This run uses the ASAP7 PDK with modified .lib files. The gates' delay, capacitance and power values were changed, so the results differ from those of the original ASAP7. The other PDK files (.lef, .gds, wire RC) are unchanged.

**src/rtl/mem_arbiter_if.sv**
```systemverilog
// Bus bundle between the request logic, the RAM model and mem_arbiter.
// The arbiter takes the slave modport. The request logic and RAM side take the master modport.
interface mem_arbiter_if #(
    parameter int AW = 32,
    parameter int DW = 32
);
    // Handshake: a requester raises iREN or dREN/dWEN and holds it, with its operands stable,
    // until its wait is 0. The transfer completes in that cycle. Load data is valid only then.
    logic          iREN;
    logic [AW-1:0] iaddr;
    logic [DW-1:0] iload;
    logic          iwait;
    logic          dREN;
    logic          dWEN;
    logic [AW-1:0] daddr;
    logic [DW-1:0] dstore;
    logic [DW-1:0] dload;
    logic          dwait;
    logic          ramREN;
    logic          ramWEN;
    logic [AW-1:0] ramaddr;
    logic [DW-1:0] ramstore;
    logic [DW-1:0] ramload;
    logic [1:0]    ramstate;
    logic          err;
    logic          busy;
    logic [1:0]    dbgState;

    modport slave (
        input  iREN, iaddr, dREN, dWEN, daddr, dstore, ramload, ramstate,
        output iload, iwait, dload, dwait, ramREN, ramWEN, ramaddr, ramstore, err, busy, dbgState
    );

    modport master (
        output iREN, iaddr, dREN, dWEN, daddr, dstore, ramload, ramstate,
        input  iload, iwait, dload, dwait, ramREN, ramWEN, ramaddr, ramstore, err, busy, dbgState
    );
endinterface

```
**src/rtl/mem_arbiter.sv**
```systemverilog
// Single-port RAM arbiter for instruction fetch and data access. It has a serve-timeout watchdog.
// Define ARB_RR_EN for round-robin arbitration under contention. Without it, data requests have fixed priority.
module mem_arbiter #(
    parameter int TIMEOUT = 16,
    parameter int AW      = 32,
    parameter int DW      = 32
) (
    input  logic          CLK,
    input  logic          RST,
    mem_arbiter_if.slave  bus
);
    localparam int            CW      = $clog2(TIMEOUT);
    localparam logic [CW-1:0] CNT_MAX = CW'(TIMEOUT - 1);

    localparam logic [1:0] IDLE   = 2'd0;
    localparam logic [1:0] IFETCH = 2'd1;
    localparam logic [1:0] DREAD  = 2'd2;
    localparam logic [1:0] DWRITE = 2'd3;

    localparam logic [1:0] RAM_ACCESS = 2'd2;
    localparam logic [1:0] RAM_ERROR  = 2'd3;

    logic [1:0]    state;
    logic [1:0]    nextState;
    logic [1:0]    grantState;
    logic [CW-1:0] timeoutCnt;
    logic [AW-1:0] ramaddrQ;
    logic [DW-1:0] ramstoreQ;
    logic          serving;
    logic          reqHeld;
    logic          accessHit;
    logic          ramFault;
    logic          pickData;
`ifdef ARB_RR_EN
    logic          lastData;
`endif

    always_comb begin
        serving = (state != IDLE);
        case (state)
            IFETCH:  reqHeld = bus.iREN;
            DREAD:   reqHeld = bus.dREN;
            DWRITE:  reqHeld = bus.dWEN;
            default: reqHeld = 1'b0;
        endcase
        accessHit = serving && (bus.ramstate == RAM_ACCESS);
        // A dropped request counts as an abort, so it never raises err.
        ramFault  = serving && !accessHit && reqHeld &&
                    ((bus.ramstate == RAM_ERROR) || (timeoutCnt == CNT_MAX));
`ifdef ARB_RR_EN
        pickData = (bus.dREN || bus.dWEN) && (!bus.iREN || !lastData);
`else
        pickData = bus.dREN || bus.dWEN;
`endif
        if (pickData)
            grantState = bus.dWEN ? DWRITE : DREAD;
        else if (bus.iREN)
            grantState = IFETCH;
        else
            grantState = IDLE;

        if (!serving)
            nextState = grantState;
        else if (accessHit || !reqHeld || ramFault)
            nextState = IDLE;
        else
            nextState = state;
    end

    always_ff @(posedge CLK or posedge RST) begin
        if (RST) begin
            state      <= IDLE;
            timeoutCnt <= '0;
            ramaddrQ   <= '0;
            ramstoreQ  <= '0;
`ifdef ARB_RR_EN
            lastData   <= 1'b0;
`endif
        end else begin
            state <= nextState;
            if (!serving) begin
                if (grantState != IDLE) begin
                    ramaddrQ   <= pickData ? bus.daddr : bus.iaddr;
                    if (grantState == DWRITE)
                        ramstoreQ <= bus.dstore;
                    timeoutCnt <= '0;
`ifdef ARB_RR_EN
                    lastData   <= pickData;
`endif
                end
            end else if (!accessHit && (timeoutCnt != CNT_MAX)) begin
                timeoutCnt <= timeoutCnt + 1'b1;
            end
        end
    end

    assign bus.ramREN   = (state == IFETCH) || (state == DREAD);
    assign bus.ramWEN   = (state == DWRITE);
    assign bus.ramaddr  = ramaddrQ;
    assign bus.ramstore = ramstoreQ;
    assign bus.iwait    = !((state == IFETCH) && accessHit);
    assign bus.dwait    = !(((state == DREAD) || (state == DWRITE)) && accessHit);
    assign bus.iload    = ((state == IFETCH) && accessHit) ? bus.ramload : '0;
    assign bus.dload    = ((state == DREAD) && accessHit) ? bus.ramload : '0;
    assign bus.err      = ramFault;
    assign bus.busy     = serving;
    assign bus.dbgState = state;
endmodule

```
**src/flat_wrapper.sv**
```systemverilog
// flat-port wrapper written by rule: the top's interface ports become plain ports
module mem_arbiter_flat 
#(
    parameter int TIMEOUT = 16,
    parameter int AW      = 32,
    parameter int DW      = 32
)
  (CLK, RST, bus_iREN, bus_iaddr, bus_dREN, bus_dWEN, bus_daddr, bus_dstore, bus_ramload, bus_ramstate, bus_iload, bus_iwait, bus_dload, bus_dwait, bus_ramREN, bus_ramWEN, bus_ramaddr, bus_ramstore, bus_err, bus_busy, bus_dbgState);
  mem_arbiter_if #(.AW(AW), .DW(DW)) bus_i ();
  input  logic CLK;
  input  logic RST;
  input wire logic [$bits(bus_i.iREN)-1:0] bus_iREN;
  input wire logic [$bits(bus_i.iaddr)-1:0] bus_iaddr;
  input wire logic [$bits(bus_i.dREN)-1:0] bus_dREN;
  input wire logic [$bits(bus_i.dWEN)-1:0] bus_dWEN;
  input wire logic [$bits(bus_i.daddr)-1:0] bus_daddr;
  input wire logic [$bits(bus_i.dstore)-1:0] bus_dstore;
  input wire logic [$bits(bus_i.ramload)-1:0] bus_ramload;
  input wire logic [$bits(bus_i.ramstate)-1:0] bus_ramstate;
  output wire logic [$bits(bus_i.iload)-1:0] bus_iload;
  output wire logic [$bits(bus_i.iwait)-1:0] bus_iwait;
  output wire logic [$bits(bus_i.dload)-1:0] bus_dload;
  output wire logic [$bits(bus_i.dwait)-1:0] bus_dwait;
  output wire logic [$bits(bus_i.ramREN)-1:0] bus_ramREN;
  output wire logic [$bits(bus_i.ramWEN)-1:0] bus_ramWEN;
  output wire logic [$bits(bus_i.ramaddr)-1:0] bus_ramaddr;
  output wire logic [$bits(bus_i.ramstore)-1:0] bus_ramstore;
  output wire logic [$bits(bus_i.err)-1:0] bus_err;
  output wire logic [$bits(bus_i.busy)-1:0] bus_busy;
  output wire logic [$bits(bus_i.dbgState)-1:0] bus_dbgState;
  assign bus_i.iREN = bus_iREN;
  assign bus_i.iaddr = bus_iaddr;
  assign bus_i.dREN = bus_dREN;
  assign bus_i.dWEN = bus_dWEN;
  assign bus_i.daddr = bus_daddr;
  assign bus_i.dstore = bus_dstore;
  assign bus_i.ramload = bus_ramload;
  assign bus_i.ramstate = bus_ramstate;
  assign bus_iload = bus_i.iload;
  assign bus_iwait = bus_i.iwait;
  assign bus_dload = bus_i.dload;
  assign bus_dwait = bus_i.dwait;
  assign bus_ramREN = bus_i.ramREN;
  assign bus_ramWEN = bus_i.ramWEN;
  assign bus_ramaddr = bus_i.ramaddr;
  assign bus_ramstore = bus_i.ramstore;
  assign bus_err = bus_i.err;
  assign bus_busy = bus_i.busy;
  assign bus_dbgState = bus_i.dbgState;
  mem_arbiter #(.TIMEOUT(TIMEOUT), .AW(AW), .DW(DW)) u_core (.CLK(CLK), .RST(RST), .bus(bus_i));
endmodule
```
**config.mk**
```make
export PLATFORM = asap7
export DESIGN_NAME = mem_arbiter_flat
export DESIGN_NICKNAME = d
export VERILOG_FILES = /design/src/rtl/mem_arbiter_if.sv /design/src/rtl/mem_arbiter.sv /design/src/flat_wrapper.sv
export SDC_FILE = /design/constraint.sdc
export NUM_CORES = 1
export LEC_CHECK = 0
export BUFFER_PORTS_ARGS = -buffer_cell BUFx2_ASAP7_75t_R
export CAP_MARGIN = 10
export CORE_MARGIN = 0.5
export CORE_UTILIZATION = 46
export CORNER = TC
export DETAILED_ROUTE_END_ITERATION = 10
export GPL_ROUTABILITY_DRIVEN = 0
export PLACE_DENSITY = 0.83
export SLEW_MARGIN = 20
export SYNTH_ARGS = -nofsm -noshare
export SYNTH_HDL_FRONTEND = slang
export SYNTH_SLANG_ARGS = --single-unit
export TC_NLDM_LIB_FILES = /design/modified/asap7sc7p5t_AO_RVT_TT_nldm_211120.lib /design/modified/asap7sc7p5t_INVBUF_RVT_TT_nldm_220122.lib /design/modified/asap7sc7p5t_OA_RVT_TT_nldm_211120.lib /design/modified/asap7sc7p5t_SIMPLE_RVT_TT_nldm_211120.lib /design/modified/asap7sc7p5t_SEQ_RVT_TT_nldm_220123.lib
export TNS_END_PERCENT = 5
```
**constraint.sdc**
```tcl
# times in ps, capacitances in fF
create_clock -name CLK -period 200 [get_ports CLK]
set_input_delay 0 -clock CLK [delete_from_list [all_inputs] [get_ports CLK]]
set_output_delay 0 -clock CLK [all_outputs]
set_load 0.5 [all_outputs]
```
**asap7_excerpts/config.mk**
```make
# Excerpt of asap7/config.mk
# The design's config.mk overrides what is set with ?=.
export DONT_USE_CELLS          = *x1p*_ASAP7* *xp*_ASAP7*
export DONT_USE_CELLS          += SDF* ICG*
export IO_PLACER_H             ?= M4
export IO_PLACER_V             ?= M5
export PLACE_DENSITY ?= 0.60
export MIN_ROUTING_LAYER       ?= M2
export MIN_CLK_ROUTING_LAYER   ?= M4
export MAX_ROUTING_LAYER       ?= M7
```
**asap7_excerpts/tech.lef**
```lef
# Excerpt of asap7/lef/asap7_tech_1x_201209.lef
LAYER M2
  TYPE ROUTING ;
  DIRECTION HORIZONTAL ;
  WIDTH 0.018 ;
  PITCH 0.045 0.036 ;
END M2
LAYER M3
  TYPE ROUTING ;
  DIRECTION VERTICAL ;
  PITCH 0.036 ;
  WIDTH 0.018 ;
END M3
LAYER M4
  TYPE ROUTING ;
  DIRECTION HORIZONTAL ;
  PITCH 0.048 ;
  WIDTH 0.024 ;
END M4
LAYER M5
  TYPE ROUTING ;
  DIRECTION VERTICAL ;
  PITCH 0.048 ;
  WIDTH 0.024 ;
END M5
LAYER M6
  TYPE ROUTING ;
  DIRECTION HORIZONTAL ;
  PITCH 0.064 ;
  WIDTH 0.032 ;
END M6
LAYER M7
  TYPE ROUTING ;
  DIRECTION VERTICAL ;
  PITCH 0.064 ;
  WIDTH 0.032 ;
  TYPE ROUTING ;
  DIRECTION VERTICAL ;
END M7
# Excerpt of asap7/lef/asap7sc7p5t_28_R_1x_220121a.lef
SITE asap7sc7p5t
  CLASS CORE ;
  SIZE 0.054 BY 0.270 ;
END asap7sc7p5t
```
**asap7_excerpts/setRC.tcl**
```tcl
# Excerpt of asap7/setRC.tcl
# kohm/um and fF/um, for estimates until the routed wires are extracted.
set_layer_rc -layer M2 -resistance 4.62311E-02 -capacitance 1.84542E-01
set_layer_rc -layer M3 -resistance 3.63251E-02 -capacitance 1.53955E-01
set_layer_rc -layer M4 -resistance 2.03083E-02 -capacitance 1.89434E-01
set_layer_rc -layer M5 -resistance 1.93005E-02 -capacitance 1.71593E-01
set_layer_rc -layer M6 -resistance 1.18619E-02 -capacitance 1.76146E-01
set_layer_rc -layer M7 -resistance 1.25311E-02 -capacitance 1.47030E-01
set_wire_rc -signal -resistance 3.23151E-02 -capacitance 1.73323E-01
set_wire_rc -clock -resistance 5.13971E-02 -capacitance 1.44549E-01
```
**asap7_excerpts/modified/cells.lib**
```liberty
/* modified .lib (not the original values) */
/* An excerpt, not the whole library; the values are the modified ones that the flow read. It holds,
   for a selection of cell families, the type with the most instances after synthesis (run 1). It
   also covers part of the worst setup path after layout (run 1). Delay tables are given for some
   arcs of that path, cut to the rows and columns near its slews and loads. The other tables are
   samples, cut to their first index points. All files have the units and conditions of the first.
   Everything else is left out. */
/* /design/modified/asap7sc7p5t_AO_RVT_TT_nldm_211120.lib (modified) */
library (asap7sc7p5t_AO_RVT_TT_nldm_211120) {
  delay_model : table_lookup;
  capacitive_load_unit (1,ff);
  leakage_power_unit : "1pW";
  time_unit : "1ps";
  voltage_unit : "1V";
  nom_voltage : 0.7;
  lu_table_template (delay_template_7x7_x1) {
    variable_1 : input_net_transition;
    variable_2 : total_output_net_capacitance;
  }
  power_lut_template (power_template_7x7_x1) {
    variable_1 : input_transition_time;
    variable_2 : total_output_net_capacitance;
  }
  cell (AO21x1_ASAP7_75t_R) {
    area : 0.08748;
    leakage_power () {
      value : 89.7864;
    }
    pin (Y) {
      direction : output;
      function : "(A1 * A2) + (B)";
      timing () {
        related_pin : "A1";
        timing_sense : positive_unate;
        timing_type : combinational;
        cell_rise (delay_template_7x7_x1) {
          index_1 ("5, 10, 20");
          index_2 ("0.72, 1.44, 2.88");
          values ( \
            "16.1554, 19.3262, 25.0881", \
            "17.2288, 20.3982, 26.1547", \
            "19.2007, 22.3734, 28.1416" \
          );
        }
      }
      internal_power () {
        related_pin : "B";
        when : "(!A1 * !A2)";
        rise_power (power_template_7x7_x1) {
          index_1 ("5, 10, 20");
          index_2 ("0.72, 1.44, 2.88");
          values ( \
            "0.0818683, 0.0851521, 0.0878405", \
            "0.0784987, 0.081597, 0.0843842", \
            "0.0751972, 0.0778084, 0.0813256" \
          );
        }
      }
    }
    pin (A1) {
      direction : input;
      capacitance : 0.611627;
    }
    pin (A2) {
      direction : input;
      capacitance : 0.627022;
    }
    pin (B) {
      direction : input;
      capacitance : 0.627811;
    }
  }
}
/* /design/modified/asap7sc7p5t_INVBUF_RVT_TT_nldm_220122.lib (modified) */
library (asap7sc7p5t_INVBUF_RVT_TT_nldm_211120) {
  lu_table_template (delay_template_7x7_x1) {
    variable_1 : input_net_transition;
    variable_2 : total_output_net_capacitance;
  }
  cell (BUFx2_ASAP7_75t_R) {
    area : 0.0729;
    leakage_power () {
      value : 79.1271;
    }
    pin (Y) {
      direction : output;
      function : "A";
      timing () {
        related_pin : "A";
        timing_sense : positive_unate;
        timing_type : combinational;
        cell_rise (delay_template_7x7_x1) {
          index_1 ("5, 10, 20");
          index_2 ("1.44, 2.88, 5.76");
          values ( \
            "11.1404, 13.3216, 17.252", \
            "12.3098, 14.4451, 18.4476", \
            "14.435, 16.5847, 20.4978" \
          );
        }
      }
    }
    pin (A) {
      direction : input;
      capacitance : 0.438109;
    }
  }
  cell (INVx1_ASAP7_75t_R) {
    area : 0.04374;
    leakage_power () {
      value : 29.6721;
    }
    pin (Y) {
      direction : output;
      function : "!A";
      timing () {
        related_pin : "A";
        timing_sense : negative_unate;
        timing_type : combinational;
        cell_rise (delay_template_7x7_x1) {
          index_1 ("5, 10, 20");
          index_2 ("1.44, 2.88, 5.76");
          values ( \
            "8.36506, 13.2392, 22.9293", \
            "9.87351, 14.716, 24.4273", \
            "12.9783, 17.9899, 27.5889" \
          );
        }
      }
    }
    pin (A) {
      direction : input;
      capacitance : 0.725316;
    }
  }
}
/* /design/modified/asap7sc7p5t_OA_RVT_TT_nldm_211120.lib (modified) */
library (asap7sc7p5t_OA_RVT_TT_nldm_211120) {
  lu_table_template (delay_template_7x7_x1) {
    variable_1 : input_net_transition;
    variable_2 : total_output_net_capacitance;
  }
  power_lut_template (power_template_7x7_x1) {
    variable_1 : input_transition_time;
    variable_2 : total_output_net_capacitance;
  }
  cell (OA21x2_ASAP7_75t_R) {
    area : 0.10206;
    leakage_power () {
      value : 174.266;
    }
    pin (Y) {
      direction : output;
      function : "(A1 * B) + (A2 * B)";
      timing () {
        related_pin : "A1";
        timing_sense : positive_unate;
        timing_type : combinational;
        cell_rise (delay_template_7x7_x1) {
          index_1 ("5, 10, 20");
          index_2 ("1.44, 2.88, 5.76");
          values ( \
            "19.9832, 23.4771, 29.5413", \
            "21.424, 24.9156, 30.9723", \
            "24.5602, 27.9987, 34.066" \
          );
        }
      }
      internal_power () {
        related_pin : "B";
        when : "(!A1 * A2)";
        rise_power (power_template_7x7_x1) {
          index_1 ("5, 10, 20");
          index_2 ("1.44, 2.88");
          values ( \
            "0.151036, 0.158335", \
            "0.147816, 0.154895", \
            "0.144177, 0.147455" \
          );
        }
      }
    }
    pin (A1) {
      direction : input;
      capacitance : 0.4382;
    }
    pin (A2) {
      direction : input;
      capacitance : 0.462064;
    }
    pin (B) {
      direction : input;
      capacitance : 0.452397;
    }
  }
}
/* /design/modified/asap7sc7p5t_SIMPLE_RVT_TT_nldm_211120.lib (modified) */
library (asap7sc7p5t_SIMPLE_RVT_TT_nldm_211120) {
  lu_table_template (delay_template_7x7_x1) {
    variable_1 : input_net_transition;
    variable_2 : total_output_net_capacitance;
  }
  cell (AND2x2_ASAP7_75t_R) {
    area : 0.08748;
    leakage_power () {
      value : 97.3609;
    }
    pin (Y) {
      direction : output;
      function : "(A * B)";
      timing () {
        related_pin : "B";
        timing_sense : positive_unate;
        timing_type : combinational;
        cell_rise (delay_template_7x7_x1) {
          index_1 ("10, 20, 40");
          index_2 ("1.44, 2.88, 5.76");
          values ( \
            "14.519, 17.0067, 21.3334", \
            "16.6222, 19.0915, 23.431", \
            "20.1381, 22.6678, 27.0572" \
          );
        }
      }
    }
    pin (A) {
      direction : input;
      capacitance : 0.560658;
    }
    pin (B) {
      direction : input;
      capacitance : 0.610534;
    }
  }
  cell (NAND2x1_ASAP7_75t_R) {
    area : 0.08748;
    leakage_power () {
      value : 74.8131;
    }
    pin (Y) {
      direction : output;
      function : "(!A) + (!B)";
      timing () {
        related_pin : "A";
        timing_sense : negative_unate;
        timing_type : combinational;
        cell_rise (delay_template_7x7_x1) {
          index_1 ("5, 10, 20");
          index_2 ("0.72, 1.44");
          values ( \
            "9.23562, 11.8738", \
            "10.7623, 13.4871", \
            "14.0181, 16.6915" \
          );
        }
      }
    }
    pin (A) {
      direction : input;
      capacitance : 0.861459;
    }
    pin (B) {
      direction : input;
      capacitance : 0.861588;
    }
  }
  cell (NOR2x1_ASAP7_75t_R) {
    area : 0.08748;
    leakage_power () {
      value : 82.0628;
    }
    pin (Y) {
      direction : output;
      function : "(!A * !B)";
      timing () {
        related_pin : "A";
        timing_sense : negative_unate;
        timing_type : combinational;
        cell_rise (delay_template_7x7_x1) {
          index_1 ("5, 10");
          index_2 ("0.72, 1.44, 2.88");
          values ( \
            "7.97669, 10.388, 15.1384", \
            "9.26898, 11.6994, 16.4744" \
          );
        }
      }
    }
    pin (A) {
      direction : input;
      capacitance : 0.921251;
    }
    pin (B) {
      direction : input;
      capacitance : 0.935806;
    }
  }
  cell (OR2x2_ASAP7_75t_R) {
    area : 0.08748;
    leakage_power () {
      value : 127.658;
    }
    pin (Y) {
      direction : output;
      function : "(A) + (B)";
      timing () {
        related_pin : "A";
        timing_sense : positive_unate;
        timing_type : combinational;
        cell_rise (delay_template_7x7_x1) {
          index_1 ("5, 10, 20");
          index_2 ("1.44, 2.88, 5.76");
          values ( \
            "13.0831, 15.4687, 19.7362", \
            "14.3305, 16.7274, 20.9969", \
            "16.7117, 19.0776, 23.3453" \
          );
        }
      }
    }
    pin (A) {
      direction : input;
      capacitance : 0.562456;
    }
    pin (B) {
      direction : input;
      capacitance : 0.578048;
    }
  }
  cell (TIEHIx1_ASAP7_75t_R) {
    area : 0.04374;
    leakage_power () {
      value : 0.482258;
    }
    pin (H) {
      direction : output;
      function : "1";
    }
  }
  cell (XOR2x2_ASAP7_75t_R) {
    area : 0.16038;
    leakage_power () {
      value : 217.758;
    }
    pin (Y) {
      direction : output;
      function : "(A * !B) + (!A * B)";
      timing () {
        related_pin : "A";
        timing_sense : positive_unate;
        timing_type : combinational;
        when : "!B";
        cell_rise (delay_template_7x7_x1) {
          index_1 ("5, 10, 20");
          index_2 ("1.44, 2.88");
          values ( \
            "27.5488, 32.221", \
            "28.9915, 33.6604", \
            "31.6665, 36.3137" \
          );
        }
      }
    }
    pin (A) {
      direction : input;
      capacitance : 0.699836;
    }
    pin (B) {
      direction : input;
      capacitance : 0.738744;
    }
  }
}
/* /design/modified/asap7sc7p5t_SEQ_RVT_TT_nldm_220123.lib (modified) */
library (asap7sc7p5t_SEQ_RVT_TT_nldm_220123) {
  lu_table_template (delay_template_7x7) {
    variable_1 : input_net_transition;
    variable_2 : total_output_net_capacitance;
  }
  power_lut_template (passive_power_template_7x1) {
    variable_1 : input_transition_time;
  }
  cell (DFFASRHQNx1_ASAP7_75t_R) {
    area : 0.37908;
    leakage_power () {
      value : 144.278;
    }
    pin (QN) {
      direction : output;
      function : "IQN";
      timing () {
        related_pin : "CLK";
        timing_sense : non_unate;
        timing_type : rising_edge;
        cell_fall (delay_template_7x7) {
          index_1 ("10, 20");
          index_2 ("1.44, 2.88, 5.76");
          values ( \
            "40.7034, 46.8829, 56.0147", \
            "42.9875, 49.1682, 58.3016" \
          );
        }
      }
    }
    pin (CLK) {
      direction : input;
      capacitance : 0.435125;
      internal_power () {
        when : "(!D * !RESETN * !SETN * !QN)";
        rise_power (passive_power_template_7x1) {
          index_1 ("5, 10, 20");
          values ( \
            "0.269684, 0.266749, 0.26182" \
          );
        }
      }
    }
    pin (D) {
      direction : input;
      capacitance : 0.527978;
    }
    pin (RESETN) {
      direction : input;
      capacitance : 0.695403;
    }
    pin (SETN) {
      direction : input;
      capacitance : 1.01468;
    }
    ff (IQN,IQNN) {
      clear : "!SETN";
      clocked_on : "CLK";
      next_state : "!D";
      preset : "!RESETN";
    }
  }
}
```
Results with the modified .lib:
Word-level counts from Yosys, hierarchy flattened
Index checks and enable logic that the tools add are counted.
- bits in registers: 70
- bits of input ports: 135
- add/sub/neg operators: 1
- eq/ne operators: 10
- mux-type cells: 12
- bitwise gates (word level): 1
- reduce and logical (&&, ||, !) cells: 24
- operators with widths (cell ; number):
    32-bit 2-to-1 mux ; 3
    4-bit 2-to-1 mux ; 3
    2-bit equality test, second input constant ; 5
    1-bit logical AND ; 8
    1-bit logical OR ; 6
    2-bit 2-to-1 mux ; 3
    2-bit nonzero test ; 3
    4-bit by 1-bit adder with 4-bit output, second input constant ; 1
    4-bit equality test, second input constant ; 1
    1-bit logical NOT ; 4
    2-bit != test, second input constant ; 2
    4-bit != test, second input constant ; 1
    2-bit AND reduction ; 2
    1-bit case mux with 3 select lines ; 1
    3-bit AND reduction ; 1
    2-bit by 1-bit equality test with 1-bit output, second input constant ; 1
    1-bit 2-to-1 mux ; 2
    1-bit NOT ; 1

Logic depth before layout (Yosys ltp)
Gate-level depths: netlist (run 1).
- depth after elaboration: 9
- gate-level depth with buffers: 7
- gate-level depth less buffers: 5

Worst setup path after synthesis (run 1)
OpenSTA, ideal clock, no wires.
- kind: register to register
- from: register u_core.state[1], in the netlist u_core.bus.dbgState[1]
- to: register u_core.timeoutCnt[2]
- setup time: 4.9 ps
- arrival: 167.3 ps
- data required time: 195.1 ps
- setup slack: 27.8 ps
- stages on the path, launching flop included: 7
- period minus slack after synthesis: 172.2 ps
- path through: DFFASRHQNx1 -> BUFx6f -> AND2x4 -> AO21x1 -> OR4x1 -> OA211x2 -> BUFx2
- cells in the longest elaborated chain, start to end: 6
- elaborated cells on any way between the ends: 8
- those cells by class: 1 x eq/ne; 1 x mux; 6 x reduce/logical
- ends and longest elaborated chain (item ; RTL line ; source):
    start: declaration ; mem_arbiter.sv:23 ; logic [1:0] state;
    start signal: assignment ; mem_arbiter.sv:80 ; state <= nextState;
    2-bit nonzero test * ; mem_arbiter.sv:39 ; serving = (state != IDLE);
    1-bit logical AND ; mem_arbiter.sv:46 ; accessHit = serving && (bus.ramstate == RAM_ACCESS);
    1-bit logical NOT ; mem_arbiter.sv:91 ; end else if (!accessHit && (timeoutCnt != CNT_MAX)) begin
    1-bit logical AND ; mem_arbiter.sv:91 ;
    2-bit != test (no line) ; n/a ;
    2-bit AND reduction (no line) ; n/a ;
    end signal: assignment ; mem_arbiter.sv:92 ; timeoutCnt <= timeoutCnt + 1'b1;
    end: declaration ; mem_arbiter.sv:26 ; logic [CW-1:0] timeoutCnt;
Every way passes the cells marked *; elsewhere a longest branch is shown, timed or not.
A chain may end at the register's enable or synchronous reset.

Worst setup path after layout (run 1)
- from: register u_core.state[0], in the netlist u_core.bus.dbgState[0]
- to: output port bus_iload[18]
- cells in the longest elaborated chain, start to end: 4
- elaborated cells on any way between the ends: 5
- those cells by class: 1 x eq/ne; 1 x mux; 3 x reduce/logical
- ends and longest elaborated chain (item ; RTL line ; source):
    2-bit nonzero test ; mem_arbiter.sv:39 ;
    1-bit logical AND ; mem_arbiter.sv:46 ;
    1-bit logical AND * ; mem_arbiter.sv:103 ; assign bus.iload = ((state == IFETCH) && accessHit) ? bus.ramload : '0;
    32-bit 2-to-1 mux * ; mem_arbiter.sv:103 ;
    end: declaration ; flat_wrapper.sv:20 ; output wire logic [$bits(bus_i.iload)-1:0] bus_iload;
Marked as above.

The excerpt's cells in the synthesized netlist (run 1)
- cells by type (cell type ; number ; area of all instances (µm²)):
    INVx1 ; 76 ; 3.324
    DFFASRHQNx1 ; 70 ; 26.536
    AO21x1 ; 70 ; 6.124
    AND2x2 ; 67 ; 5.861
    OA21x2 ; 66 ; 6.736
    BUFx2 ; 36 ; 2.624
    OR2x2 ; 34 ; 2.974
    NOR2x1 ; 4 ; 0.350
    NAND2x1 ; 2 ; 0.175
    XOR2x2 ; 1 ; 0.160
    TIEHIx1 ; 1 ; 0.044
    other types (11) ; 53 ; 5.103
    all cells ; 480 ; 60.011

Cell delays on the worst setup path of the routed design (run 1)
With extracted wires. A load is pins plus wire; the timer also models wire resistance, so a delay can differ from the table's value at that load.
- kind: register to output
- clock arrival at the launching flip-flop: 36.9 ps
- arcs (cell type ; arc ; edge in and out ; wire delay to the input (ps) ; input transition (ps) ; fanout ; output load (fF) ; arc delay (ps) ; output arrival (ps)):
    DFFASRHQNx1 ; CLK to QN ; rise to fall ; 0.0 ; 13.4 ; 2 ; 1.77 ; 42.8 ; 79.7
    BUFx3 ; A to Y ; fall to fall ; 0.1 ; 20.7 ; 7 ; 4.82 ; 17.2 ; 97.0
    INVx1 ; A to Y ; fall to rise ; 0.8 ; 11.2 ; 4 ; 2.77 ; 14.6 ; 112.4
    AND4x1 ; B to Y ; rise to rise ; 0.3 ; 23.7 ; 1 ; 0.57 ; 21.5 ; 134.1
    BUFx5 ; A to Y ; rise to rise ; 0.0 ; 9.0 ; 33 ; 23.91 ; 24.3 ; 158.4
    AND2x2 ; B to Y ; rise to rise ; 4.4 ; 36.2 ; 1 ; 1.04 ; 18.7 ; 181.6
    BUFx2 ; A to Y ; rise to rise ; 0.1 ; 7.4 ; 1 ; 0.71 ; 10.6 ; 192.3
- arrival: 192.3 ps
- data required time: 200.0 ps
- setup slack: 7.7 ps

Results with the modified .lib:
==> results of run 1 <==
[cell usage after synthesis, drive strengths merged]
library cell  number
AND2              68
AND3               2
AND4               3
AO21              72
AOI21              1
BUF               38
DFFASRHQN         70
INV               77
NAND2              2
NOR2               4
OA21              66
OA211              5
OAI21              1
OR2               34
OR3               33
OR4                2
TIEHI              1
XOR2               1
[state kept, by name, indices dropped and copies added, names as in the netlist]
register             flops
u_core.timeoutCnt        4
u_core.bus.ramstore     32
u_core.bus.dbgState      2
u_core.bus.ramaddr      32
[worst max-delay path, delay by kind of cell (launching register included)]
family | cells | cell delay, ps
AND/OR/NAND/NOR | 2 | 40
buffers and inverters | 4 | 67
flip-flops | 1 | 43
[worst paths after layout]
| path | cells after the start | endpoint | startpoint | slack, ps |
|---|---|---|---|---|
| worst max-delay path | 6 | bus_iload[18] | u_core.bus.dbgState[0] | 8 |
| worst min-delay path | 4 | u_core.bus.ramstore[24] | bus_dstore[24] | 3 |
| worst max register to register | 6 | u_core.bus.ramaddr[15] | u_core.bus.dbgState[1] | 33 |
| worst min register to register | 1 | u_core.timeoutCnt[3] | u_core.timeoutCnt[3] | 47 |
| max in group asynchronous | 5 | u_core.bus.ramstore[3] | RST | 133 |
| min in group asynchronous | 4 | u_core.bus.ramstore[31] | RST | 5 |
[layout by cell type, fill, tap and decap left out]
| cell type | n |
|---|---|
| OAI21x1 | 1 |
| AND2x2 | 67 |
| BUFx3 | 8 |
| OR4x1 | 2 |
| AND2x4 | 1 |
| XOR2x2 | 1 |
| AO21x2 | 2 |
| AO21x1 | 70 |
| BUFx6f | 4 |
| BUFx4 | 9 |
| NAND2x1 | 2 |
| INVx2 | 4 |
| AND3x1 | 2 |
| OA21x2 | 66 |
| TIEHIx1 | 70 |
| BUFx16f | 1 |
| INVx1 | 75 |
| BUFx4f | 3 |
| BUFx5 | 1 |
| OA211x2 | 5 |
| NOR2x1 | 4 |
| AOI21x1 | 1 |
| BUFx2 | 339 |
| AND4x1 | 3 |
| DFFASRHQNx1 | 70 |
| OR3x1 | 33 |
| OR2x2 | 34 |
| INVx3 | 1 |
[cells by family (layout without fill, tap and decap cells)]
family | Yosys count | count (layout) | share of synthesized area [%]
other | 1 | 70 | 0.0729
flip-flops | 70 | 70 | 44.2
AND/OR/NAND/NOR | 148 | 148 | 21.8
AO/OA/AOI/OAI | 145 | 145 | 23.1
XOR/XNOR | 1 | 1 | 0.267
buffers and inverters | 115 | 445 | 10.5
[final cells by class]
class | instances | area share, %
Multi-Input combinational cell | 294 | 30.0
Timing Repair Buffer | 352 | 28.9
Sequential cell | 70 | 29.3
Tie cell | 70 | 3.38
Clock inverter | 3 | 0.193
Inverter | 77 | 3.77
Tap cell | 84 | 2.71
Clock buffer | 13 | 1.71
[layer usage]
metal / up-vias / wire length, um / global-route usage (%)
M1: 2240 / - / -
M2: 2965 / 492 / 25.6
M3: 535 / 835 / 28.8
M4: 142 / 193 / 3.13
M5: 0 / 99 / 5.30
M6: 0 / 0 / 0
M7: - / 0 / 0
[metrics by stage]
step / std cells / setup WS (ps) / util (%)
floorplan: 549 / 27.8 / -
global placement: 879 / 42.6 / 65.1
detailed placement: 879 / 39.6 / 65.1
CTS: 963 / 2.02 / 70.3
global route: 963 / 1.77 / 70.3
finish: 963 / 7.67 / 70.3
[power by group]
part / switching, uW / internal (uW) / leakage (uW)
sequential: 79.0 / 736 / 0.00654
clock: 137 / 127 / 0.00121
combinational: 516 / 625 / 0.0404
total: 731 / 1490 / 0.0482
[repair_timing]
item	in CTS	in global routing
endpoints found under the setup margin	0	34
resized for setup	0	4
hold buffers	68	0
endpoints found under the hold margin	58	0
==> run_results.csv, run 1 <==
group,metric,value,unit
clock_tree,cts_sinks,70,
sta,rsz0062_at_grt,"no",
sta,fmax,5200,MHz
grt,grt_max_degree,45,
logic_synthesis,syn_area,60.0,sq um
power,power,2220,uW
critical_path,crit_arrival,192,ps
routing,via_per_inst,6.11,
logic_synthesis,syn_inst,480,
clock_tree,root_buffer,"BUFx4",
min_path,min_path_type,"input port to flip-flop",
critical_path,path_cells,"BUFx3, INVx1, AND4x1, BUFx5, AND2x2, BUFx2",
layout,n_antenna_cell,0,
critical_path,startpoint_type,"flip-flop",
layout,drive_above_1_share,62.1,%
sta,hold_viol,0,
logic_synthesis,yosysWarnings,1,
logic_synthesis,synth_seq_cells,70,
floorplanning,num_rows,42,
logic_synthesis,synth_top_area_cell,"DFFASRHQNx1",
routing,drt-pass1-iter-count,4,
power,powerDensity,24500,nW/um^2
floorplanning,fp.dieH,12.4,um
sta,worst_pin_slew,102,ps
sta,tns,0,ps
grt,track_usage,12.9,%
layout,multi_input_area,27.1,sq um
grt,overflow,0,
layout,fillers,596,
logic_synthesis,synth_top_cell_area_share,44.2,%
critical_path,max_stage_delay,43,ps
sta,finClkSkew,2.22,ps
critical_path,slowest_stage,"DFFASRHQNx1",
layout,area_growth,50.7,%
sta,fin_crit_sh,96.2,%
logic_synthesis,ys_seq_area_share,44.2,%
clock_tree,cts_tree,"done",
routing,routed_wl,1620,um
routing,wl_per_cell,1.68,um
place,placed_cell_area,83.7,sq um
flow_run,drv_cap,0,
sta,slew_viol_final,0,
power,peakVddDrop,0.00903,V
floorplanning,coreArea,129,sq um
critical_path,path_max_fanout,33,
place,dpl.hpwl,1220,um
logic_synthesis,synth_cell_types,22,
critical_path,end_kind,"output port",
critical_path,cp_data_required_time,200,ps
routing,dr.first_iter.drc_count,95,
status,status,"finished, final reports clean",
power,power.leakage,0.0482,uW
floorplanning,initial_core_util,46.7,%
floorplanning,die_x,12.4,um
floorplanning,ios,271,
routing,ant_nets,0,
routing,drc,0,
logic_synthesis,syn_area_per_cell,0.125,sq um
clock_tree,clk_latency,38,ps
layout,fin_area,90.5,sq um
grt,grt_pass1_vias,5695,
sta,layout_min_cycle_time,192,ps
clock_tree,path_clk_slew,15,ps
clock_tree,cts_buffers,9,
sta,slew-limit-headroom,68.0,%
clock_tree,clockBufferDepth,2,
layout,regArea,26.5,sq um
sta,setup_viol,0,
critical_path,worstSetupPathType,"flip-flop to output port",
clock_tree,post-cts-setup-buffers,0,
routing,via_count,5882,
sta,fin_hold_ws,3.30,ps
clock_tree,h-tree-depth,3,
floorplanning,die-area,154,sq um
grt,grt_pass1_wl,2530,um
place,io_buffers,270,
logic_synthesis,synth_area_leaders,"DFFASRHQNx1, OA21x2, AO21x1, AND2x2, INVx1",
layout,nNetsFinal,1009,
Power figures use the tool's default switching activity.
==> run 2: changes to the inputs <==
Settings changed: ABC_AREA set to 1, CORE_UTILIZATION 46 to 47, CTS_BUF_LIST set to BUFx4_ASAP7_75t_R BUFx8_ASAP7_75t_R BUFx16f_ASAP7_75t_R, PLACE_DENSITY 0.83 to 0.84.
Results with the modified .lib:
==> run_results.csv, run 2 <==
group,metric,value,unit
status,status,"finished, final reports clean",
logic_synthesis,synth_seq_cells,70,
power,pwr-share-comb,53.8,%
floorplanning,die-area,159,sq um
power,p_sw,942,uW
min_path,min_path_type,"input port to flip-flop",
grt,overflow,0,
critical_path,path_cells,"BUFx3, INVx2, NOR2x1, BUFx3, AND3x1, BUFx2",
place,dpl.hpwl,1160,um
critical_path,startpoint_type,"flip-flop",
critical_path,slowest_stage,"DFFASRHQNx1",
routing,via_per_inst,6.20,
power,powerDensity,25700,nW/um^2
power,pwr-share-clk,11.9,%
sta,slew_viol_final,0,
layout,n_antenna_cell,0,
routing,drc,0,
critical_path,worstSetupPathType,"flip-flop to output port",
floorplanning,num_rows,42,
logic_synthesis,ys.flop_type,"DFFASRHQNx1",
sta,finClkSkew,2.54,ps
layout,fin_cells,1021,
sta,layout_min_cycle_time,194,ps
critical_path,crit_arrival,194,ps
clock_tree,path_clk_slew,16,ps
clock_tree,post_cts_resized,0,
sta,hold_viol,0,
clock_tree,clockBufferDepth,2,
logic_synthesis,synth_cell_types,26,
power,pwr-share-seq,34.3,%
routing,drt-pass1-iter-count,4,
place,io_buffers,270,
critical_path,end_kind,"output port",
logic_synthesis,syn_area_per_cell,0.121,sq um
logic_synthesis,synth_top_area_cell,"DFFASRHQNx1",
layout,area_growth,48.7,%
logic_synthesis,syn_inst,522,
logic_synthesis,yosysMostFrequentCell,"INVx1",
floorplanning,die_x,12.6,um
routing,via_count,6332,
sta,worst_pin_slew,157,ps
power,peakVddDrop,0.0102,V
floorplanning,initial_core_util,48.3,%
floorplanning,fp.dieH,12.6,um
grt,track_usage,12.8,%
power,p_int,1470,uW
sta,tns,0,ps
logic_synthesis,synthArstFlopShare,100,%
flow_run,drv_cap,0,
logic_synthesis,synth_area_leaders,"DFFASRHQNx1, AND3x1, NOR2x1, AO21x1, INVx1",
grt,grt_pass1_vias,5948,
critical_path,path_max_fanout,34,
routing,routed_wl,1750,um
clock_tree,cts_buffers,9,
sta,fin_crit_sh,96.8,%
sta,fin_hold_ws,0.657,ps
logic_synthesis,synth_common_cells,"INVx1, AND3x1, NOR2x1, DFFASRHQNx1, AO21x1",
clock_tree,root_buffer,"BUFx4",
layout,final_common_cell,"BUFx2",
clock_tree,cts_tree,"done",
routing,wl_per_cell,1.71,um
floorplanning,coreArea,131,sq um
power,power_switching_share,39.0,%
clock_tree,post-cts-setup-buffers,0,
critical_path,cp_data_required_time,200,ps
place,placed_cells,916,
clock_tree,cts_sinks,70,
sta,rsz0062_at_grt,"no",
logic_synthesis,syn_area,63.3,sq um
logic_synthesis,yosysWarnings,1,
layout,mostFrequentLayoutCells,"BUFx2, INVx1, AND3x1",
grt,grt_pass1_wl,2680,um
grt,grt_max_degree,71,
critical_path,max_stage_delay,43,ps
critical_path,cpMostUsedCell,"BUFx3",
floorplanning,ios,271,
power,power.leakage,0.0442,uW
layout,fillers,612,
sta,slew-limit-headroom,50.8,%
logic_synthesis,synth_top_cell_area_share,41.9,%
logic_synthesis,ys_seq_area_share,41.9,%
routing,dr.first_iter.drc_count,161,
clock_tree,cts_hold_buf,72,
sta,setup_viol,0,
layout,nNetsFinal,1067,
clock_tree,h-tree-depth,3,
routing,ant_nets,0,
layout,drive_above_1_share,46.4,%
sta,fmax,5160,MHz
clock_tree,clk_latency,38,ps
-- run 2: cell count changes in the layout (fill, tap and decap cells not counted), moves of 29 or more --
cell	change
AND2x2	-63
AND3x1	+95
OA21x2	-63
OR3x1	-32
NOR2x1	+68
INVx1	+29
OR2x2	-31
-- run 2: critical path: cells and delay by family (launching register included) --
kind,cells,cell delay (ps)
buf+inv,4,70
simple gates,2,32
flops,1,43
-- run 2: worst paths after layout --
path / end / slack (ps) / cells after the start / from
worst max-delay path: bus_iload[7] / 6 / 6 / u_core.bus.dbgState[1]
worst min-delay path: u_core.bus.ramaddr[24] / 0.7 / 3 / bus_daddr[24]
worst max register to register: u_core.bus.ramstore[31] / 23 / 6 / u_core.bus.dbgState[0]
worst min register to register: u_core.timeoutCnt[2] / 50 / 1 / u_core.timeoutCnt[2]
max in group asynchronous: u_core.bus.ramaddr[17] / 150 / 4 / RST
min in group asynchronous: u_core.bus.ramstore[10] / 4 / 4 / RST
-- run 2: power groups by stage --
| stage | sequential [uW] | combinational [uW] | clock (uW) |
|---|---|---|---|
| after floorplan | 805 | 960 | 0 |
| after global placement | 825 | 1210 | 0 |
| after detailed placement | 831 | 1230 | 0 |
| after CTS | 824 | 1270 | 282 |
| after global routing | 839 | 1360 | 302 |
| final | 830 | 1300 | 288 |
-- run 2: final cells by class --
cell class | count | area [sq um] | area share (%)
clock inverters | 5 | 0.292 | 0.310
inverters | 105 | 4.69 | 4.99
well taps | 84 | 2.45 | 2.60
tie cells | 70 | 3.06 | 3.25
flip-flops and latches | 70 | 26.5 | 28.2
clock buffers | 11 | 1.56 | 1.66
repair buffers | 371 | 27.4 | 29.1
multi-input cells | 305 | 28.2 | 29.9
-- run 2: metrics by stage --
| step | setup WS [ps] | utilization (%) | power (uW) | instance area [sq um] |
|---|---|---|---|---|
| 2_1_floorplan | 42.9 | - | 1770 | 66.3 |
| 3_3_place_gp | 38.2 | 65.5 | 2030 | 85.8 |
| 3_5_place_dp | 34.9 | 65.5 | 2060 | 85.8 |
| 4_1_cts | 9.73 | 70.9 | 2380 | 92.9 |
| 5_1_grt | 0.417 | 71.9 | 2500 | 94.2 |
| 6_report | 6.30 | 71.9 | 2420 | 94.2 |
-- run 2: metal layers --
metal  routed length (um)  global-route usage (%)
M2                    541                    26.6
M3                    890                    26.0
M4                    223                    5.42
M5                     95                    4.63
M6                      0                       0
M7                      0                       0
-- run 2: cell families (layout without fill, tap and decap cells) --
kind of cell    Yosys count  after routing  share of synthesized area (%)
flops                    70             70                           41.9
simple gates            198            198                           28.6
buf+inv                 146            492                           13.5
other cells               1             70                         0.0691
compound gates          107            107                           15.9
==> run 3: changes to the inputs <==
Settings changed: CORE_UTILIZATION 47 to 51, PLACE_DENSITY 0.84 to 0.89.
Clock period 200 ps to 235 ps, I/O delays scaled along.
Results with the modified .lib:
==> run_results.csv, run 3 (synthesized netlist as in run 2, its figures left out) <==
group,metric,value,unit
status,status,"complete, but fails checks",
status,violations,"negative hold slack",
layout,post-route-util,76.0,%
sta,fin_hold_ws,-0.147,ps
critical_path,r2r_cells,5,
clock_tree,cts_buffers,9,
place,dpl.hpwl,1260,um
critical_path,r2r_end,"u_core.bus.ramaddr[30]",
layout,final_common_cell,"BUFx2",
routing,via_count,6277,
grt,grt_pass1_vias,5944,
floorplanning,ios,271,
clock_tree,cts_tree,"done",
critical_path,cp_data_required_time,235,ps
floorplanning,coreArea,123,sq um
clock_tree,clockBufferDepth,2,
floorplanning,die_x,12.1,um
clock_tree,path_clk_slew,15,ps
layout,drive_above_1_share,46.1,%
layout,area_growth,47.1,%
clock_tree,cts_sinks,70,
critical_path,crit_arrival,207,ps
power,peakVddDrop,0.0143,V
sta,slew-limit-headroom,57.8,%
sta,worst_pin_slew,135,ps
routing,drt-pass1-iter-count,3,
critical_path,startpoint_type,"flip-flop",
critical_path,path_max_fanout,34,
routing,drc,0,
critical_path,rr_startpoint,"u_core.bus.dbgState[1]",
floorplanning,die-area,147,sq um
place,io_buffers,270,
layout,fillers,604,
grt,track_usage,14.2,%
routing,dr.first_iter.drc_count,117,
layout,n_antenna_cell,0,
routing,ant_nets,0,
place,placed_cell_area,85.7,sq um
sta,tns,0,ps
grt,grt_pass1_wl,2720,um
min_path,min_path_type,"input port to async pin",
flow_run,drv_cap,0,
routing,wl_per_cell,1.77,um
place,placed_cells,913,
layout,mostFrequentLayoutCells,"BUFx2, INVx1, AND3x1",
clock_tree,root_buffer,"BUFx4",
sta,layout_min_cycle_time,207,ps
sta,rsz0062_at_grt,"no",
routing,route.m4.wl,256,um
sta,slew_viol_final,0,
grt,grt_max_degree,71,
sta,fin_crit_sh,88.1,%
sta,setup_viol,0,
floorplanning,fp.dieH,12.1,um
routing,drt-m2-wl,502,um
routing,routed_wl,1780,um
layout,fin_cells,1008,
critical_path,end_kind,"output port",
sta,fmax,4830,MHz
critical_path,worstSetupPathType,"flip-flop to output port",
sta,finClkSkew,2.87,ps
layout,fin_area,93.1,sq um
routing,dr_wl_m3,890,um
floorplanning,num_rows,41,
floorplanning,initial_core_util,51.7,%
critical_path,r2r_slack,38,ps
sta,hold_viol,2,
routing,via_per_inst,6.23,
clock_tree,clk_latency,38,ps
grt,overflow,0,
clock_tree,h-tree-depth,3,
power,power.leakage,0.0436,uW
power,powerDensity,21600,nW/um^2
power,power,2010,uW
layout,nNetsFinal,1056,
==> run 3: worst max-delay path: stages, from the launching register on <==
cell	delay, ps
DFFASRHQNx1	62
INVx2	20
NOR2x1	11
BUFx3	29
AND3x1	24
BUFx2	12
==> run 3: final cells by class <==
class	count	area [sq um]	area share, %
Clock inverter	6	0.452	0.485
Sequential cell	70	26.5	28.5
Tie cell	70	3.06	3.29
Inverter	105	4.69	5.04
Clock buffer	10	1.24	1.33
Tap cell	82	2.39	2.57
Multi-Input combinational cell	305	28.2	30.2
Timing Repair Buffer	360	26.6	28.5
==> run 3: power breakdown <==
part / total [uW] / internal, uW / switching (uW)
Combinational: 1070 / 521 / 547
Clock: 227 / 96.3 / 131
Sequential: 716 / 598 / 118
Total: 2010 / 1220 / 795
==> run 3: timing repair <==
| item | in CTS | in global routing |
|---|---|---|
| hold buffers | 70 | 9 |
| gates resized for setup | 0 | 0 |
| endpoints found under the hold margin | 105 | 9 |
| setup buffers | 0 | 0 |
==> run 3: per-layer routing <==
metal	vias up	GRT usage, %	share of wire [%]
M1	2360	-	-
M2	3148	28.5	28
M3	563	28.9	50
M4	206	5.98	14
M5	0	6.52	7.5
M6	0	0	0
M7	-	0	0
==> run 3: worst max-delay path by stage <==
stage	startpoint	to	slack, ps	cells past startpoint
after CTS	u_core.bus.dbgState[1]	bus_iload[18]	33	5
final	u_core.bus.dbgState[1]	bus_iload[18]	28	5
after detailed placement	u_core.bus.dbgState[1]	u_core.bus.ramaddr[30]	46	5
after global routing	u_core.bus.dbgState[1]	bus_iload[18]	25	5
after global placement	u_core.bus.dbgState[1]	u_core.bus.ramaddr[30]	51	5
after floorplan	u_core.bus.dbgState[1]	u_core.timeoutCnt[3]	78	7
==> run 3: through the flow <==
stage                     worst slack [ps]  hold WS, ps
final                                 27.9       -0.147
after global placement                50.9         21.0
after global routing                  24.8       0.0169
after detailed placement              46.1         21.4
after floorplan                       77.9         8.66
after CTS                             33.3        0.154
